$ cat src/rtl/cnn_axi_pkg.sv
// cnn_axi_pkg: AXI response/burst codes and FSM state shared by the CNN write slave.
package cnn_axi_pkg;
    localparam logic [1:0] RESP_OKAY   = 2'b00;
    localparam logic [1:0] RESP_SLVERR = 2'b10;
    localparam logic [1:0] RESP_DECERR = 2'b11;
    localparam logic [1:0] BURST_FIXED = 2'b00;
    localparam logic [1:0] BURST_INCR  = 2'b01;
    localparam logic [1:0] BURST_WRAP  = 2'b10;
    typedef enum logic [1:0] {IDLE, DATA, RESP} state_e;
    function automatic logic [1:0] resp_code(input logic dec, input logic slv);
        return dec ? RESP_DECERR : slv ? RESP_SLVERR : RESP_OKAY;
    endfunction
endpackage

$ cat src/rtl/cnn_wr_addr_gen.sv
// cnn_wr_addr_gen: per-beat address register, beat counter and last-beat compare.
module cnn_wr_addr_gen (
    input  logic        clk,
    input  logic        rst,
    input  logic        load_i,
    input  logic        inc_i,
    input  logic        beat_i,
    input  logic [31:0] addr_i,
    input  logic [7:0]  len_i,
    output logic [31:0] addr_o,
    output logic        last_o
);
    logic [31:0] addr_q;
    logic [7:0]  cnt_q, len_q;
    always_ff @(posedge clk or posedge rst) begin
        if (rst) begin
            addr_q <= '0;
            cnt_q  <= '0;
            len_q  <= '0;
        end else if (load_i) begin
            addr_q <= addr_i;
            cnt_q  <= '0;
            len_q  <= len_i;
        end else if (beat_i) begin
            addr_q <= addr_q + (inc_i ? 32'd4 : 32'd0);
            cnt_q  <= cnt_q + 8'd1;
        end
    end
    assign addr_o = addr_q;
    assign last_o = cnt_q == len_q;
endmodule

$ cat src/rtl/cnn_axi_wr_slave.sv
// cnn_axi_wr_slave: AXI4 write slave forwarding single beats to the CNN controller.
// Define CNN_WSTRB_FILTER_EN to drop (and SLVERR) beats with wstrb[1:0] != 2'b11.
module cnn_axi_wr_slave
    import cnn_axi_pkg::*;
#(
    parameter int          ID_W    = 8,
    parameter logic [31:0] ADDR_LO = 32'hD000_0000,
    parameter logic [31:0] ADDR_HI = 32'hDFFF_FFFF
) (
    input  logic            clk,
    input  logic            rst,
    input  logic [ID_W-1:0] awid,
    input  logic [31:0]     awaddr,
    input  logic [7:0]      awlen,
    input  logic [2:0]      awsize,
    input  logic [1:0]      awburst,
    input  logic            awvalid,
    output logic            awready,
    input  logic [31:0]     wdata,
    input  logic [3:0]      wstrb,
    input  logic            wlast,
    input  logic            wvalid,
    output logic            wready,
    output logic [ID_W-1:0] bid,
    output logic [1:0]      bresp,
    output logic            bvalid,
    input  logic            bready,
    output logic [31:0]     out_awaddr,
    output logic            out_awvalid,
    output logic [31:0]     out_wdata,
    output logic            out_wvalid
);
    state_e          state_q;
    logic [ID_W-1:0] id_q;
    logic [1:0]      burst_q, bresp_q;
    logic            dec_q, slv_q, awready_q, wready_q, bvalid_q, out_v_q;
    logic [31:0]     out_addr_q, out_data_q, beat_addr;
    logic            last, beat, load, burst_ok, in_range, strb_ok, fwd, dec_d, slv_d;
    logic            unused_in;
    assign unused_in = ^{awsize, wstrb};
`ifdef CNN_WSTRB_FILTER_EN
    assign strb_ok = wstrb[1:0] == 2'b11;
`else
    assign strb_ok = 1'b1;
`endif
    assign load     = state_q == IDLE && awvalid;
    assign beat     = wready_q && wvalid;
    assign burst_ok = burst_q == BURST_FIXED || burst_q == BURST_INCR;
    assign in_range = beat_addr >= ADDR_LO && beat_addr <= ADDR_HI;
    assign fwd      = beat && burst_ok && in_range && strb_ok;
    assign dec_d    = dec_q | (beat && !in_range);
    assign slv_d    = slv_q | (beat && (!burst_ok || wlast != last || !strb_ok));
    cnn_wr_addr_gen u_addr_gen (
        .clk    (clk),
        .rst    (rst),
        .load_i (load),
        .inc_i  (burst_q == BURST_INCR),
        .beat_i (beat),
        .addr_i (awaddr),
        .len_i  (awlen),
        .addr_o (beat_addr),
        .last_o (last)
    );
    always_ff @(posedge clk or posedge rst) begin
        if (rst) begin
            state_q    <= IDLE;
            id_q       <= '0;
            burst_q    <= '0;
            bresp_q    <= '0;
            dec_q      <= 1'b0;
            slv_q      <= 1'b0;
            awready_q  <= 1'b1;
            wready_q   <= 1'b0;
            bvalid_q   <= 1'b0;
            out_v_q    <= 1'b0;
            out_addr_q <= '0;
            out_data_q <= '0;
        end else begin
            out_v_q    <= fwd;
            out_addr_q <= fwd ? beat_addr : '0;
            out_data_q <= fwd ? wdata : '0;
            case (state_q)
                IDLE: if (awvalid) begin
                    id_q      <= awid;
                    burst_q   <= awburst;
                    awready_q <= 1'b0;
                    wready_q  <= 1'b1;
                    state_q   <= DATA;
                end
                DATA: begin
                    dec_q <= dec_d;
                    slv_q <= slv_d;
                    if (beat && last) begin
                        wready_q <= 1'b0;
                        bvalid_q <= 1'b1;
                        bresp_q  <= resp_code(dec_d, slv_d);
                        state_q  <= RESP;
                    end
                end
                RESP: if (bready) begin
                    bvalid_q  <= 1'b0;
                    awready_q <= 1'b1;
                    dec_q     <= 1'b0;
                    slv_q     <= 1'b0;
                    state_q   <= IDLE;
                end
                default: state_q <= IDLE;
            endcase
        end
    end
    assign awready     = awready_q;
    assign wready      = wready_q;
    assign bid         = id_q;
    assign bresp       = bresp_q;
    assign bvalid      = bvalid_q;
    assign out_awvalid = out_v_q;
    assign out_wvalid  = out_v_q;
    assign out_awaddr  = out_addr_q;
    assign out_wdata   = out_data_q;
endmodule

$ cat config.mk
export PLATFORM = asap7
export DESIGN_NAME = cnn_axi_wr_slave
export DESIGN_NICKNAME = d
export VERILOG_FILES = /design/src/rtl/cnn_axi_pkg.sv /design/src/rtl/cnn_wr_addr_gen.sv /design/src/rtl/cnn_axi_wr_slave.sv
export SDC_FILE = /design/constraint.sdc
export NUM_CORES = 1
export LEC_CHECK = 0
export ABC_AREA = 1
export BUFFER_PORTS_ARGS = -buffer_cell BUFx2_ASAP7_75t_R
export CAP_MARGIN = 20
export CORE_MARGIN = 1
export CORE_UTILIZATION = 25
export CORNER = WC
export CTS_CLUSTER_DIAMETER = 8
export DETAILED_ROUTE_END_ITERATION = 12
export GPL_ROUTABILITY_DRIVEN = 0
export MAX_ROUTING_LAYER = M5
export PLACE_DENSITY = 0.5
export RECOVER_POWER = 100
export SYNTH_ARGS = -nofsm -noshare
export SYNTH_HDL_FRONTEND = slang
export SYNTH_SLANG_ARGS = --single-unit
export TNS_END_PERCENT = 10
$ cat constraint.sdc
# times in ps, capacitances in fF
create_clock -name clk -period 960 [get_ports clk]
set_input_delay 48 -clock clk [delete_from_list [all_inputs] [get_ports clk]]
set_output_delay 48 -clock clk [all_outputs]
set_load 0.5 [all_outputs]
==> results of run 1 <==
## routing by layer
layer  global-route usage, %  vias up  routed length [um]
M1                         -     2811                   -
M5                      2.43        0                  94
M3                      11.9      293                1050
M2                      14.5     3855                 971
M4                      1.92       98                 133
M6                         -        0                   0
M7                         -        -                   0
## registers in the layout, summed over array words and instances, names as in the netlist
| name | flops |
|---|---|
| bid | 8 |
| dec_q | 1 |
| u_addr_gen.addr_o | 32 |
| out_awaddr | 29 |
| burst_q | 2 |
| wready | 1 |
| state_q | 2 |
| u_addr_gen.cnt_q | 8 |
| slv_q | 1 |
| awready | 1 |
| bvalid | 1 |
| out_wdata | 32 |
| u_addr_gen.len_q | 8 |
| bresp | 2 |
## how the worst max path moves through the flow
| stage | from | slack (ps) | cells past startpoint | end |
|---|---|---|---|---|
| 3_5_place_dp | state_q[0] | 421 | 7 | u_addr_gen.addr_o[15] |
| 3_3_place_gp | state_q[0] | 425 | 7 | u_addr_gen.addr_o[15] |
| 2_1_floorplan | rst | 134 | 1 | awready |
| 4_1_cts | state_q[0] | 412 | 8 | u_addr_gen.addr_o[10] |
| 5_1_grt | state_q[0] | 300 | 8 | u_addr_gen.addr_o[10] |
| 6_report | state_q[0] | 334 | 8 | u_addr_gen.addr_o[10] |
## worst max-delay path: cells and delay by family (launching register included)
kind                   cells  cell delay [ps]
buffers and inverters      4              340
AO/OA/AOI/OAI              2               40
AND/OR/NAND/NOR            2               92
flip-flops                 1              110
## kinds of logic (layout without fill, tap and decap cells)
family | count (synthesis) | count (layout)
AOI/OAI and AO/OA | 102 | 102
xor gates and xnor gates | 23 | 23
other | 2 | 129
DFF | 128 | 128
and+or+nand+nor | 216 | 216
buffers and inverters | 160 | 556
## repair_timing
item                      CTS  global route
setup buffers               0             0
hold endpoints to repair  127            15
hold buffers              204            15
## placed cells by master, fill, tap and decap left out, types with 2 or more instances in the layout
cell	Yosys	routed
NAND2x1	37	38
OA21x2	6	6
AO221x1	3	3
NOR2x1	58	58
DFFASRHQNx1	128	128
BUFx10	0	18
AOI22x1	7	7
XOR2x2	21	21
NOR3x1	3	3
INVx1	128	133
AO21x1	41	41
BUFx2	25	391
AND2x2	67	67
AO22x1	13	13
BUFx8	0	5
OR3x1	8	8
AND4x1	3	3
NAND3x1	6	6
AOI21x1	8	8
NAND2x2	5	4
OAI21x1	18	18
INVx3	1	5
TIEHIx1	1	128
XOR2x1	2	2
NOR2x2	6	6
AO32x1	2	2
AND3x1	18	19
OR4x1	2	2
## through the flow
step	setup WS, ps	utilization [%]
finish	334	36.9
global placement	425	31.1
detailed placement	421	31.1
global route	300	36.9
floorplan	134	-
CTS	412	36.7
## power groups by stage
stage | logic, mW | registers (mW) | clock network [mW]
detailed placement | 0.137 | 0.160 | 0
floorplan | 0.116 | 0.157 | 0
finish | 0.155 | 0.158 | 0.132
CTS | 0.154 | 0.159 | 0.136
global route | 0.165 | 0.161 | 0.141
global placement | 0.136 | 0.160 | 0
## final cells by class
cell class	count	area [um2]
Sequential cell	128	48.5
Inverter	134	5.88
Multi-Input combinational cell	341	35.5
Tap cell	140	4.08
Timing Repair Buffer	390	28.4
Clock buffer	25	4.72
Clock inverter	7	0.554
Tie cell	129	5.64
Fill cell	1872	228
==> impl_metrics.env, run 1 <==
export IMPL_wl_mm=2.25
export IMPL_synth_compound_gate_area_share_pct=12.2
export IMPL_start_kind="register"
export IMPL_cts_sink_count=128
export IMPL_period_needed_ps=626
export IMPL_min_from="bready"
export IMPL_p_sw_mw=0.151
export IMPL_maxSlewHeadroom_pct=-88.7
export IMPL_drive_gt1_share_pct=46.1
export IMPL_whs_ps=8.53
export IMPL_clk_path_buf_depth=2
export IMPL_cp_max_fo=16
export IMPL_clock_latency_ps=125
export IMPL_hpwl_mm=1.53
export IMPL_tns_ps=0
export IMPL_p_leak_nw=1420
export IMPL_synthTopCellsByArea="DFFASRHQNx1 53%, AND2x2 6.4%, INVx1 6.1%"
export IMPL_ios=174
export IMPL_synthesis_area_um2=92.1
export IMPL_fin_skew_ps=8.82
export IMPL_ys_ff_latch=128
export IMPL_pwr_share_seq_pct=35.5
export IMPL_crit_type="reg -> reg"
export IMPL_fp_dieH_um=21.2
export IMPL_synth_xor_area_share_pct=4.04
export IMPL_worst_r2r_startpoint="state_q[0]"
export IMPL_num_vias=7057
export IMPL_drtPass1Iterations=2
export IMPL_clkPwrFrac_pct=29.7
export IMPL_synthSimpleGateAreaFrac_pct=22.5
export IMPL_swShare_pct=33.8
export IMPL_ff2ff_path_depth=8
export IMPL_post_synth_top_area_cell="DFFASRHQNx1"
export IMPL_vdd_ir_drop_max_uv=1030
export IMPL_rsz0062_at_grt="false"
export IMPL_hold_path_end="state_q[1]"
export IMPL_root_buffer="BUFx4"
export IMPL_combinationalPowerShare_pct=34.8
export IMPL_overflow=0
export IMPL_yosysWarningCount=1
export IMPL_clk_pin_slew_worst_paths_ps=23
export IMPL_fp_row_count=70
export IMPL_hold_violations=0
export IMPL_die_x_um=21.2
export IMPL_power_density_nw_per_um2=3340
export IMPL_setup_viol=0
export IMPL_cp_required_ps=1046
export IMPL_vias_per_cell=5.45
export IMPL_grt_pass1_vias=6923
export IMPL_yosysSeqAreaShare_pct=52.7
export IMPL_violations="slew limit"
export IMPL_drv_slew=177
export IMPL_diodes=0
export IMPL_synth_comb_area_leader="simple AND/OR/NAND/NOR gates"
export IMPL_synth_top_area_share_pct=52.7
export IMPL_max_cap_viol_count=0
export IMPL_status="complete, but fails checks"
export IMPL_wl_per_cell_um=1.74
export IMPL_r2r_setup_slack_ps=334
export IMPL_core_um2=361
export IMPL_fmax_mhz=1600
export IMPL_worstMarginPinSlew_ps=604
export IMPL_hold_depth=5
export IMPL_setup_worst_path_end_class="register"
export IMPL_finalCritPeriodShare_pct=65.2
export IMPL_initial_core_util_pct=25.5
export IMPL_arrival_ps=712
export IMPL_regToRegEndpoint="u_addr_gen.addr_o[10]"
export IMPL_stdcell_area_um2=133
export IMPL_final_cells=1294
export IMPL_avgSynthCellArea_um2=0.146
export IMPL_grt_total_usage_pct=8.14
export IMPL_postSynth_asyncResetShare_pct=100
export IMPL_grt_max_degree=74
export IMPL_synth_common_cells="128 x DFFASRHQNx1, 128 x INVx1, 67 x AND2x2, 58 x NOR2x1, 41 x AO21x1"
export IMPL_synth_fa_ha_area_share_pct=0
export IMPL_first_iter_violations=114
export IMPL_syn_inst=631
export IMPL_area_delta_synth_final_pct=44.8
export IMPL_ys_types=37
export IMPL_cts_tree="done"
export IMPL_port_buffers=165
export IMPL_htree_levels=4
export IMPL_numCtsBuffers=17
export IMPL_slowest_delay_ps=110
export IMPL_drcViolationCount=0
export IMPL_grt_pass1_wl_mm=3.56
export IMPL_die_area_um2=449
export IMPL_hold_class="in -> reg"
export IMPL_fin_nets=1236
export IMPL_intPower_mw=0.293
export IMPL_synth_ff_type="DFFASRHQNx1"
export IMPL_postRouteAntennaNets=0
export IMPL_place_area_um2=112
export IMPL_crit_chain="AND3x1 -> INVx1 -> NAND2x2 -> INVx1 -> BUFx2 -> AOI22x1 -> BUFx2 -> OAI21x1"
export IMPL_cpMaxStageDelayCell="DFFASRHQNx1"
export IMPL_fin_total_pwr_mw=0.445
export IMPL_place_inst=1043
export IMPL_cts_resized=0
No activity file was read; power rests on OpenSTA's default activity.
==> run 2: changes to the inputs <==
==> constraint.sdc (replaced) <==
# times in ps, capacitances in fF
create_clock -name clk -period 585 [get_ports clk]
set_input_delay 29.25 -clock clk [delete_from_list [all_inputs] [get_ports clk]]
set_output_delay 29.25 -clock clk [all_outputs]
set_load 0.5 [all_outputs]
==> impl_metrics.env, run 2 (synthesis gave the netlist of run 1 again) <==
export IMPL_status="complete, but fails checks"
export IMPL_core_um2=361
export IMPL_port_buffers=165
export IMPL_first_iter_violations=89
export IMPL_rsz0062_at_grt="false"
export IMPL_grt_pass1_wl_mm=3.52
export IMPL_power_density_nw_per_um2=5500
export IMPL_fp_dieH_um=21.2
export IMPL_fmax_mhz=1960
export IMPL_grt_max_degree=78
export IMPL_die_area_um2=449
export IMPL_tns_ps=0
export IMPL_die_x_um=21.2
export IMPL_numCtsBuffers=17
export IMPL_drive_gt1_share_pct=47.1
export IMPL_vias_per_cell=5.40
export IMPL_setup_worst_path_end_class="register"
export IMPL_drcViolationCount=0
export IMPL_stdcell_area_um2=135
export IMPL_setup_slack_ps=76.0
export IMPL_p_leak_nw=1450
export IMPL_arrival_ps=600
export IMPL_postRouteAntennaNets=0
export IMPL_max_cap_viol_count=0
export IMPL_crit_type="reg -> reg"
export IMPL_hold_violations=0
export IMPL_htree_levels=4
export IMPL_p_sw_mw=0.250
export IMPL_fin_nets=1263
export IMPL_clock_latency_ps=127
export IMPL_cp_max_fo=4
export IMPL_final_common_cell="BUFx2"
export IMPL_finalCritPeriodShare_pct=87.0
export IMPL_initial_core_util_pct=25.5
export IMPL_place_area_um2=113
export IMPL_cts_sink_count=128
export IMPL_drv_slew=78
export IMPL_root_buffer="BUFx4"
export IMPL_ff2ff_path_depth=8
export IMPL_intPower_mw=0.491
export IMPL_diodes=0
export IMPL_cts_tree="done"
export IMPL_grt_pass1_vias=7011
export IMPL_hold_depth=7
export IMPL_setup_viol=0
export IMPL_drtPass1Iterations=3
export IMPL_ios=174
export IMPL_fin_skew_ps=9.00
export IMPL_period_needed_ps=509
export IMPL_vdd_ir_drop_max_uv=1710
export IMPL_clk_pin_slew_worst_paths_ps=23
export IMPL_clkPwrFrac_pct=29.2
export IMPL_maxSlewHeadroom_pct=-68.3
export IMPL_wl_m2_um=929
export IMPL_area_delta_synth_final_pct=46.6
export IMPL_wl_m3_mm=1.02
export IMPL_combinationalPowerShare_pct=35.9
export IMPL_pwr_share_seq_pct=34.9
export IMPL_violations="slew limit"
export IMPL_wl_mm=2.20
export IMPL_cts_resized=0
export IMPL_wl_m4_um=157
export IMPL_final_cell_mix="419 x BUFx2, 130 x INVx1, 128 x DFFASRHQNx1, 128 x TIEHIx1, 67 x AND2x2"
export IMPL_swShare_pct=33.6
export IMPL_cp_required_ps=676
export IMPL_wl_per_cell_um=1.67
export IMPL_pre_cts_slack_ps=123
export IMPL_overflow=0
export IMPL_whs_ps=6.91
export IMPL_start_kind="register"
export IMPL_worstMarginPinSlew_ps=538
export IMPL_clk_path_buf_depth=2
export IMPL_hold_class="in -> reg"
export IMPL_grt_total_usage_pct=8.09
export IMPL_hpwl_mm=1.52
export IMPL_routed_top_layer="M5"
export IMPL_num_vias=7127
export IMPL_fp_row_count=70
==> run 2: cell count changes in the layout (fill, tap and decap cells not counted), sizes merged <==
cell  before  now
BUF      415  443
INV      141  140
==> run 2: what timing repair did <==
item                                   4_1_cts  5_1_grt
hold buffers                               216       27
endpoints found under the hold margin      164       20
setup buffers                                0        0
==> run 2: per-layer routing <==
layer	up-vias	track usage (%)
M1	2867	-
M2	3859	14.2
M3	303	11.7
M4	98	2.24
M5	0	2.59
M6	0	-
M7	-	-
==> run 2: per-stage QoR <==
stage | power, mW | util [%] | cells
after detailed placement | 0.489 | 31.2 | 1046
after floorplan | 0.448 | - | 758
after global placement | 0.487 | 31.2 | 1046
after global routing | 0.777 | 37.4 | 1321
after CTS | 0.750 | 37.0 | 1294
final | 0.742 | 37.4 | 1321
==> run 2: layout make-up <==
cell class	count	area, um2
well taps	140	4.08
repair buffers	417	30.4
clock buffers	26	4.75
clock inverters	6	0.510
multi-input cells	341	35.2
inverters	134	5.93
fillers	1894	226
tie cells	129	5.64
flip-flops and latches	128	48.5
==> run 2: path summary, 6_finish.rpt <==
check | startpoint | to | slack, ps
min | wlast | slv_q | 7
min in group asynchronous | rst | out_wdata[30] | 129
max in group asynchronous | rst | u_addr_gen.addr_o[25] | 123
max | burst_q[1] | u_addr_gen.addr_o[18] | 76
min reg2reg | bresp[0] | bresp[0] | 85
max reg2reg | burst_q[1] | u_addr_gen.addr_o[18] | 76
==> run 2: critical path: stages, from the launching register on <==
cell	delay [ps]
DFFASRHQNx1	115
INVx1	63
NOR3x2	47
NAND2x2	44
NOR2x2	41
NAND2x1	49
NOR2x1	30
XOR2x2	55
AO21x2	29
==> run 2: power by group through the flow <==
stage                     sequential, mW  clock [mW]  combinational (mW)
after global routing               0.263       0.230               0.284
after floorplan                    0.258           0               0.190
after global placement             0.263           0               0.224
final                              0.259       0.217               0.266
after detailed placement           0.263           0               0.226
after CTS                          0.260       0.223               0.267
